--- config.mk ---
export PLATFORM = asap7
export DESIGN_NAME = instr_fetch_unit
export DESIGN_NICKNAME = d
export VERILOG_FILES = /design/src/rtl/instr_fetch_unit.sv
export SDC_FILE = /design/constraint.sdc
export NUM_CORES = 1
export LEC_CHECK = 0
export BUFFER_PORTS_ARGS = -buffer_cell BUFx2_ASAP7_75t_R
export CAP_MARGIN = 10
export CORE_MARGIN = 1.5
export CORE_UTILIZATION = 50
export CORNER = WC
export CTS_CLUSTER_SIZE = 25
export DETAILED_ROUTE_END_ITERATION = 8
export PLACE_DENSITY = 0.74
export SYNTH_ARGS = -nofsm -noshare
export SYNTH_HDL_FRONTEND = slang
export SYNTH_SLANG_ARGS = --single-unit
--- constraint.sdc ---
# times in ps, capacitances in fF
create_clock -name clk -period 518 [get_ports clk]
set_clock_uncertainty 15 [all_clocks]
set_input_delay 25.9 -clock clk [delete_from_list [all_inputs] [get_ports clk]]
set_output_delay 25.9 -clock clk [all_outputs]
set_load 0.5 [all_outputs]
--- src/rtl/instr_fetch_unit.sv ---
// Sequential instruction fetch with a 1-cycle-latency memory, FQ_DEPTH-entry fetch queue and redirect flush.
// Optional macro IFU_ALIGN_CHECK_EN adds instr_fault and halts fetch at the first misaligned PC.
module instr_fetch_unit #(
  parameter int              XLEN     = 32,
  parameter int              AW       = 32,
  parameter logic [AW-1:0]   RESET_PC = '0,
  parameter int              PC_STEP  = 4,
  parameter int              FQ_DEPTH = 4
) (
  input  logic                        clk,
  input  logic                        rst,
  output logic                        imem_req,
  output logic [AW-1:0]               imem_addr,
  input  logic [XLEN-1:0]             imem_rdata,
  input  logic                        redirect_valid,
  input  logic [AW-1:0]               redirect_pc,
  output logic                        instr_valid,
  input  logic                        instr_ready,
  output logic [XLEN-1:0]             instr_data,
  output logic [AW-1:0]               instr_pc,
  output logic [$clog2(FQ_DEPTH):0]   fq_count
`ifdef IFU_ALIGN_CHECK_EN
  ,
  output logic                        instr_fault
`endif
);

  localparam int PW = $clog2(FQ_DEPTH);
  localparam int CW = PW + 1;

  // Downstream handshake: a transfer happens on a rising edge where
  // instr_valid && instr_ready; data/pc hold steady while valid && !ready.

  logic [AW-1:0]   pc;
  logic            inflight;
  logic [AW-1:0]   inflight_pc;
  logic [XLEN-1:0] q_data [FQ_DEPTH];
  logic [AW-1:0]   q_pc   [FQ_DEPTH];
  logic [PW-1:0]   head;
  logic [PW-1:0]   tail;
  logic [CW-1:0]   count;

  logic            issue_slot;
  logic            push;
  logic            pop;
  logic [XLEN-1:0] push_data;

`ifdef IFU_ALIGN_CHECK_EN
  logic            q_fault [FQ_DEPTH];
  logic            inflight_fault;
  logic            halted;
  logic            misaligned;
`endif

  always_comb begin
    // The in-flight request already owns a slot, so the queue can never overflow.
    issue_slot = !rst && !redirect_valid && ((count + CW'(inflight)) < CW'(FQ_DEPTH));
`ifdef IFU_ALIGN_CHECK_EN
    misaligned = (pc % AW'(PC_STEP)) != '0;
    issue_slot = issue_slot && !halted;
    imem_req   = issue_slot && !misaligned;
    push_data  = inflight_fault ? '0 : imem_rdata;
`else
    imem_req   = issue_slot;
    push_data  = imem_rdata;
`endif
    imem_addr   = pc;
    push        = inflight && !redirect_valid;
    instr_valid = (count != '0);
    pop         = instr_valid && instr_ready;
    instr_data  = instr_valid ? q_data[head] : '0;
    instr_pc    = instr_valid ? q_pc[head]   : '0;
    fq_count    = count;
`ifdef IFU_ALIGN_CHECK_EN
    instr_fault = instr_valid ? q_fault[head] : 1'b0;
`endif
  end

  always_ff @(posedge clk) begin
    if (rst) begin
      pc          <= RESET_PC;
      inflight    <= 1'b0;
      inflight_pc <= '0;
      head        <= '0;
      tail        <= '0;
      count       <= '0;
`ifdef IFU_ALIGN_CHECK_EN
      inflight_fault <= 1'b0;
      halted         <= 1'b0;
`endif
    end else begin
      inflight    <= issue_slot;
      inflight_pc <= pc;
      if (imem_req) pc <= pc + AW'(PC_STEP);
`ifdef IFU_ALIGN_CHECK_EN
      inflight_fault <= misaligned;
      if (issue_slot && misaligned) halted <= 1'b1;
`endif
      if (redirect_valid) begin
        // A pop in this cycle is still a real transfer; the flush just drops the rest.
        pc    <= redirect_pc;
        head  <= '0;
        tail  <= '0;
        count <= '0;
`ifdef IFU_ALIGN_CHECK_EN
        halted <= 1'b0;
`endif
      end else begin
        if (push) tail <= tail + 1'b1;
        if (pop)  head <= head + 1'b1;
        count <= count + CW'(push) - CW'(pop);
      end
    end
  end

  always_ff @(posedge clk) begin
    if (!rst && push) begin
      q_data[tail] <= push_data;
      q_pc[tail]   <= inflight_pc;
`ifdef IFU_ALIGN_CHECK_EN
      q_fault[tail] <= inflight_fault;
`endif
    end
  end

endmodule

==> flow_summary.json, run 1 <==
{
  "run_status": "complete, but fails checks",
  "vias": 16670,
  "numCtsBuffers": 41,
  "r2r-end": "q_data[1][31]$_DFFE_PP_",
  "seqCellArea_um2": 96.3,
  "port_buffers": 168,
  "pre_cts_slack_ps": 44.5,
  "dieArea_um2": 572,
  "die_h_um": 23.9,
  "cts_sinks": 330,
  "critical_path_class": "reg2out",
  "yosys.area.top_type": "DFFHQNx1",
  "post-synth-top-count-cell": "DFFHQNx1",
  "syn_area_per_cell_um2": 0.128,
  "drc": 0,
  "yosysSeqAreaShare_pct": 44.0,
  "grt_overflow": 0,
  "internal-power_mw": 1.13,
  "rows": 77,
  "clockPowerShare_pct": 33.1,
  "insertedDiodeCount": 0,
  "areaGrowthSynthToFinish_pct": 23.6,
  "worstSetupEndpointType": "output pin",
  "hold_start": "imem_rdata[25]",
  "first_pass_iters": 4,
  "synth_area_um2": 219,
  "netSwitchingFraction_pct": 23.9,
  "maxSlewViolCount": 0,
  "r2r_setup_slack_ps": 3,
  "worstMarginPinSlew_ps": 186,
  "viasPerCell": 7.08,
  "holdPathStages": 6,
  "final_util_pct": 62.3,
  "postSynthCellCount": 1708,
  "async_flop_share_pct": 0,
  "cp-start-kind": "flop",
  "power_mw": 1.49,
  "worstHoldPathType": "in2reg",
  "worst-path-max-fanout": 24,
  "setup_violations": 63,
  "drtIter0Drc": 377,
  "period_share_pct": 103,
  "grt_pass1_wl_um": 7770,
  "holdPathEnd": "q_data[3][25]$_DFFE_PP_",
  "dp_hpwl_um": 2980,
  "htree_levels": 2,
  "ys_seq_elements": 330,
  "cts_tree": "done",
  "fmax_mhz": 1870,
  "yosys-top-cells-area": "DFFHQNx1 (44%), NAND2x1 (8.0%), OA211x2 (7.6%)",
  "clk_latency_ps": 149,
  "fill_cells": 2062,
  "fin_nets": 2239,
  "crit_required_ps": 477,
  "pwr-share-seq_pct": 48.8,
  "critPathArrivalTime_ps": 495,
  "max-slew-margin-rel_pct": 41.9,
  "ant_nets": 0,
  "rsz0062_at_grt": "yes",
  "p_sw_mw": 0.355,
  "grt_max_degree": 73,
  "max_cap_viol_count": 0,
  "finalHoldViolCount": 0,
  "r2r-start": "inflight$_SDFF_PP0_",
  "place.gp.congestion": 0.545,
  "synthTopCellsByCount": "DFFHQNx1 (330), NAND2x1 (199), INVx1 (178), OA21x2 (146), OA211x2 (142)",
  "yosysTopAreaCellShare_pct": 44.0,
  "grt_pass1_vias": 15557,
  "clk_pin_slew_ps": 24,
  "cts_buffer_depth": 3,
  "fin_cells": 2356,
  "start_util_pct": 50.4,
  "p_comb_share_pct": 18.2,
  "yosysWarnings": 1,
  "yosys_most_used_dff": "DFFHQNx1",
  "ys_types": 31,
  "min_period_ps": 536,
  "violations": "setup timing",
  "multi_input_area_um2": 105,
  "reg2reg_depth": 8,
  "dp_cells": 1947,
  "grt_usage_pct": 10.3,
  "powerDensity_nw_per_um2": 5490,
  "die_w_um": 23.9,
  "syn-num-nets": 1777,
  "peakVddDrop_v": 0.00311,
  "cts-root-buf": "BUFx4",
  "routedWlPerCell_um": 2.14,
  "drt-total-wl_um": 5040,
  "p_leak_nw": 3760,
  "setup_ws_ps": -17.5,
  "core_um2": 434,
  "drive_gt1_share_pct": 49.5,
  "ios": 169
}
[registers in the layout, summed over array words and instances (netlist names), named ones only]
signal and cells:
q_data 128, fq_count 3, tail 2, head 2
imem_addr 32, inflight 1, q_pc 128, inflight_pc 32
[power by group through the flow]
stage	combinational (mW)	sequential (mW)	clock [mW]
2_1_floorplan	0.182	0.739	0
3_3_place_gp	0.225	0.741	0
3_5_place_dp	0.228	0.742	0
4_1_cts	0.264	0.723	0.495
5_1_grt	0.284	0.728	0.516
6_report	0.270	0.725	0.491
[stage by stage]
step | setup TNS (ps) | area, um2 | hold slack [ps]
after global routing | -2242 | 270 | 0.0274
after global placement | 0 | 230 | 50.1
after CTS | -1038 | 267 | 0.0940
final | -682 | 270 | 10.5
after detailed placement | 0 | 230 | 50.6
after floorplan | 0 | 219 | 20.5
[logic make-up (layout without fill, tap and decap cells)]
| family | count (synthesis) | after routing | synth area share, % |
|---|---|---|---|
| buffers and inverters | 314 | 808 | 8.16 |
| AND/OR/NAND/NOR | 523 | 523 | 21.4 |
| adder cells (fa/ha/maj) | 1 | 1 | 0.0933 |
| XOR/XNOR | 11 | 11 | 0.806 |
| flip-flops | 330 | 330 | 44.0 |
| AO/OA/AOI/OAI | 529 | 529 | 25.6 |
[worst max path at each step]
stage | endpoint | slack (ps) | startpoint
final | instr_pc[18] | -18 | flop
after global routing | instr_pc[4] | -42 | flop
after CTS | instr_pc[22] | -25 | flop
after detailed placement | imem_addr[19]$_SDFFE_PP0P_ | 45 | fq_count[1]$_SDFF_PP0_
after global placement | imem_addr[19]$_SDFFE_PP0P_ | 50 | fq_count[0]$_SDFF_PP0_
after floorplan | fq_count[2]$_SDFF_PP0_ | 27 | fq_count[1]$_SDFF_PP0_
[layer usage]
layer | GRT usage (%) | wire length, um | vias to the layer above
M1 | - | - | 6584
M2 | 23.7 | 1890 | 8863
M3 | 21.3 | 2430 | 1046
M4 | 2.88 | 556 | 169
M5 | 2.51 | 150 | 4
M6 | 0 | 1 | 4
M7 | 0 | 6 | -
[cell type report]
type                            instances  area share, %
Clock buffer                           71           3.72
Clock inverter                          4          0.108
Inverter                              178           2.92
Multi-Input combinational cell       1064           38.9
Sequential cell                       330           35.6
Tap cell                              154           1.66
Timing Repair Buffer                  554           17.1
Timing Repair inverter                  1         0.0323
[worst max-delay path: stages, from the launching register on]
cell and delay, ps:
DFFHQNx3 114, BUFx6f 47, BUFx10 53, NAND2x1 21, OA211x2 41, OA21x2 35, BUFx2 28
[repair_timing]
item,in CTS,in global routing
endpoints found under the setup margin,65,66
setup buffers,5,2
gates resized for setup,102,33
pin swaps,28,31
endpoints found under the hold margin,194,31
cloned,8,6
hold buffers,292,22
[cells in the final DEF (no fill, tap or decap), types with 13 or more instances in the layout]
| cell | instances |
|---|---|
| AND2x2 | 138 |
| AND3x1 | 16 |
| AO21x1 | 137 |
| AO32x1 | 19 |
| AOI21x1 | 71 |
| BUFx12f | 16 |
| BUFx2 | 486 |
| BUFx3 | 49 |
| BUFx8 | 38 |
| DFFHQNx1 | 328 |
| INVx1 | 176 |
| NAND2x1 | 190 |
| NOR2x1 | 104 |
| OA211x2 | 142 |
| OA21x2 | 146 |
| OR3x1 | 26 |
| OR4x1 | 13 |
Power figures use the tool's default switching activity.
==> run 2, diff against run 1 <==
BUFFER_PORTS_ARGS = -buffer_cell BUFx3_ASAP7_75t_R   (was -buffer_cell BUFx2_ASAP7_75t_R)
==> flow_summary.json, run 2 (synthesis gave the netlist of run 1 again) <==
{
  "min_period_ps": 527,
  "clk_pin_slew_ps": 23,
  "peakVddDrop_v": 0.00278,
  "r2r-start": "imem_addr[12]$_SDFFE_PP0P_",
  "worstMarginPinSlew_ps": 226,
  "setup_violations": 50,
  "seqCellArea_um2": 96.3,
  "drtIter0Drc": 482,
  "hold_start": "redirect_pc[18]",
  "crit_required_ps": 477,
  "final_util_pct": 62.2,
  "drc": 0,
  "numCtsBuffers": 41,
  "grt_usage_pct": 10.4,
  "cp-start-kind": "flop",
  "place.gp.congestion": 0.538,
  "setup_ws_ps": -9.41,
  "violations": "setup timing",
  "finalHoldViolCount": 0,
  "viasPerCell": 7.08,
  "p_leak_nw": 3760,
  "max_cap_viol_count": 0,
  "grt_pass1_vias": 15567,
  "ios": 169,
  "worstHoldPathType": "in2reg",
  "max-slew-margin-rel_pct": 29.2,
  "cts-root-buf": "BUFx4",
  "dieArea_um2": 572,
  "worst-path-max-fanout": 27,
  "run_status": "complete, but fails checks",
  "worstSetupEndpointType": "output pin",
  "grt_max_degree": 66,
  "holdPathEnd": "imem_addr[18]$_SDFFE_PP0P_",
  "areaGrowthSynthToFinish_pct": 23.6,
  "holdPathStages": 6,
  "reg2reg_depth": 6,
  "multi_input_area_um2": 105,
  "cts_sinks": 330,
  "postLayoutCellArea_um2": 270,
  "maxSlewViolCount": 0,
  "critPathArrivalTime_ps": 487,
  "first_pass_iters": 4,
  "rsz0062_at_grt": "yes",
  "core_um2": 434,
  "r2r_setup_slack_ps": 14,
  "fin_setup_tns_ps": -179,
  "insertedDiodeCount": 0,
  "mostFrequentLayoutCells": "BUFx2 (384), DFFHQNx1 (328), NAND2x1 (191), INVx1 (176), BUFx3 (174)",
  "cts_tree": "done",
  "drt-total-wl_um": 5040,
  "die_w_um": 23.9,
  "powerDensity_nw_per_um2": 5370,
  "port_buffers": 168,
  "cts_buffer_depth": 3,
  "vias": 16706,
  "fill_cells": 1986,
  "hold-worst-slack_ps": 9.40,
  "grt_pass1_wl_um": 7800,
  "grt_overflow": 0,
  "fin_nets": 2250,
  "dp_hpwl_um": 2960,
  "r2r-end": "imem_addr[22]$_SDFFE_PP0P_",
  "rows": 77,
  "ant_nets": 0,
  "fmax_mhz": 1900,
  "reg_top3": "q_data: 128 flops, q_pc: 128 flops",
  "layout.cells.most_common": "BUFx2",
  "critical_path_class": "reg2out",
  "period_share_pct": 102,
  "drive_gt1_share_pct": 49.5,
  "clk_latency_ps": 148,
  "routedWlPerCell_um": 2.14,
  "die_h_um": 23.9,
  "htree_levels": 2,
  "start_util_pct": 50.4,
  "dpl-instance-area_um2": 232
}
[run 2: cell count changes in the layout (fill, tap and decap cells not counted), moves of 3 or more]
cell | before | now
BUFx3 | 49 | 174
BUFx4f | 11 | 4
BUFx2 | 486 | 384
INVx3 | 5 | 2
BUFx10 | 6 | 1
BUFx12f | 16 | 9
[run 2: what timing repair did]
item,4_1_cts,5_1_grt
gates resized for setup,55,19
cloned,4,1
setup endpoints to repair,66,66
hold endpoints to repair,201,52
pin swaps,17,6
hold buffers,296,33
setup buffers,13,1
[run 2: final cells by class]
class	instances	share of cell area (%)
clock buffers	65	3.31
clock inverters	2	0.0539
inverters	178	2.91
multi-input cells	1064	38.9
flip-flops and latches	330	35.6
well taps	154	1.66
repair buffers	565	17.5
repair inverters	1	0.0324
[run 2: stage by stage]
stage,instances,power (mW),setup WS (ps)
after floorplan,1708,0.921,27.2
after global placement,1944,0.975,34.7
after detailed placement,1944,0.978,27.9
after CTS,2324,1.45,-10.7
after global routing,2359,1.49,-30.5
final,2359,1.45,-9.41
[run 2: worst max-delay path by stage]
stage          cells past startpoint                         end              startpoint
2_1_floorplan                      9      fq_count[2]$_SDFF_PP0_  fq_count[1]$_SDFF_PP0_
3_3_place_gp                       7  imem_addr[28]$_SDFFE_PP0P_  fq_count[0]$_SDFF_PP0_
4_1_cts                            5                instr_pc[21]                    flop
3_5_place_dp                       7  imem_addr[28]$_SDFFE_PP0P_  fq_count[0]$_SDFF_PP0_
5_1_grt                            6                 instr_pc[1]                    flop
6_report                           6                instr_pc[20]                    flop
[run 2: routing by layer]
layer	track usage [%]	vias up	wire, um	part of all wire [%]
M1	-	6598	-	-
M2	23.8	8934	1870	37
M3	21.6	1024	2470	49
M4	3.06	146	553	11
M5	1.98	2	135	2.7
M6	0	2	0	0
M7	0	-	3	0.060
[run 2: power breakdown]
group / switching (mW) / total, mW / leakage, nW / internal, mW
Clock: 0.202 / 0.447 / 160 / 0.245
Combinational: 0.0986 / 0.281 / 2650 / 0.179
Sequential: 0.0444 / 0.724 / 953 / 0.679
[run 2: worst max-delay path, stage by stage, from the launching register on]
cell and delay (ps):
DFFHQNx3 118, BUFx12f 46, BUFx12f 43, NAND2x1 21, OA211x2 41, OA21x2 35
BUFx3 26
==> run 3, diff against run 2 <==
SKIP_CTS_REPAIR_TIMING = 1   (was not set)
==> flow_summary.json, run 3 (synthesis gave the netlist of run 1 again) <==
{
  "run_status": "complete, but fails checks",
  "violations": "setup timing",
  "period_share_pct": 104,
  "clk_latency_ps": 149,
  "first_pass_iters": 4,
  "postLayoutCellArea_um2": 271,
  "cts-root-buf": "BUFx4",
  "mostFrequentLayoutCells": "BUFx2 (389), DFFHQNx1 (328), NAND2x1 (193), INVx1 (176), BUFx3 (172)",
  "cts_buffer_depth": 3,
  "final_util_pct": 62.5,
  "crit_chain": "BUFx6f > BUFx6f > NAND2x1 > OA211x2 > OA21x2 > BUFx3",
  "htree_levels": 2,
  "port_buffers": 168,
  "powerDensity_nw_per_um2": 5360,
  "layout.cells.most_common": "BUFx2",
  "cp-start-kind": "flop",
  "wl_m3_um": 2490,
  "rows": 77,
  "numCtsBuffers": 41,
  "core_um2": 434,
  "drc": 0,
  "p_leak_nw": 3790,
  "worstHoldPathType": "in2reg",
  "setup_ws_ps": -18.6,
  "grt_overflow": 0,
  "insertedDiodeCount": 0,
  "cts_tree": "done",
  "power_mw": 1.45,
  "critical-path-top-delay-family": "flip-flops",
  "max-slew-margin-rel_pct": 36.3,
  "max_cap_viol_count": 0,
  "crit_top_cell": "BUFx6f",
  "min_period_ps": 537,
  "grt_pass1_wl_um": 7050,
  "grt_usage_pct": 9.42,
  "drtIter0Drc": 431,
  "worst_path_max_delay_cell": "DFFHQNx3",
  "grt_max_degree": 66,
  "hold-worst-slack_ps": 9.14,
  "dieArea_um2": 572,
  "ios": 169,
  "peakVddDrop_v": 0.00265,
  "clk_pin_slew_ps": 23,
  "viasPerCell": 7.06,
  "ant_nets": 0,
  "reg_top3": "q_data: 128 flops, q_pc: 128 flops",
  "wl_m4_um": 588,
  "finalHoldViolCount": 0,
  "routedWlPerCell_um": 2.16,
  "dpl-instance-area_um2": 232,
  "die_h_um": 23.9,
  "areaGrowthSynthToFinish_pct": 24.1,
  "place.gp.congestion": 0.538,
  "fmax_mhz": 1860,
  "critical_path_class": "reg2out",
  "slowest_delay_ps": 126,
  "worstSetupEndpointType": "output pin",
  "drt-total-wl_um": 5110,
  "dp_hpwl_um": 2960,
  "drive_gt1_share_pct": 49.7,
  "cp_num_buf_inv": 3,
  "worstMarginPinSlew_ps": 204,
  "fin_nets": 2260,
  "rsz0062_at_grt": "yes",
  "maxSlewViolCount": 0,
  "crit_required_ps": 477,
  "critPathArrivalTime_ps": 496,
  "start_util_pct": 50.4,
  "fill_cells": 2002,
  "worst-path-max-fanout": 16,
  "setup_violations": 65,
  "cts_sinks": 330,
  "vias": 16721,
  "grt_pass1_vias": 13818,
  "wl_m2_um": 1890,
  "die_w_um": 23.9
}
## run 3: changes by cell type in the layout (fill, tap and decap cells not counted), sizes merged
cell / previous run / this run
BUF: 630 / 640
## run 3: layout make-up
cell class              count  area, um2  area share [%]
clock inverters             2      0.146          0.0537
well taps                 154       4.49            1.65
multi-input cells        1064        105            38.7
flip-flops and latches    330       96.3            35.5
clock buffers              65       8.94            3.29
repair buffers            575       48.5            17.9
inverters                 178       7.87            2.90
repair inverters            1     0.0875          0.0322
## run 3: final timing paths
check	slack [ps]	startpoint	cells past startpoint	end
worst max register to register	-4	fq_count[0]$_SDFF_PP0_	9	fq_count[2]$_SDFF_PP0_
worst min-delay path	9	redirect_pc[31]	6	imem_addr[31]$_SDFFE_PP0P_
worst max-delay path	-19	flop	6	instr_data[1]
worst min register to register	66	q_pc[0][0]$_DFFE_PP_	1	q_pc[0][0]$_DFFE_PP_
## run 3: layer usage
layer | vias up | global-route usage [%] | share of wire, %
M5 | 0 | 1.72 | 2.8
M4 | 136 | 3.36 | 12
M3 | 1063 | 18.8 | 49
M2 | 8905 | 22.1 | 37
M7 | - | 0 | 0
M1 | 6617 | - | -
M6 | 0 | 0 | 0
## run 3: worst min-delay path, cell delays in order
cell,delay [ps]
BUFx2,19
BUFx3,21
BUFx2,23
AO32x1,32
BUFx2,25
OR3x1,21
## run 3: report_power, final
part	switching, mW	internal [mW]	total (mW)
clock network	0.204	0.245	0.449
registers	0.0444	0.679	0.724
logic	0.0994	0.180	0.282
total	0.347	1.10	1.45
## run 3: through the flow
step / instances / worst slack (ps) / setup TNS (ps)
floorplan: 1708 / 27.2 / 0
global placement: 1944 / 34.7 / 0
CTS: 2011 / -82.2 / -4231
global route: 2369 / -34.6 / -1884
detailed placement: 1944 / 27.9 / 0
finish: 2369 / -18.6 / -685
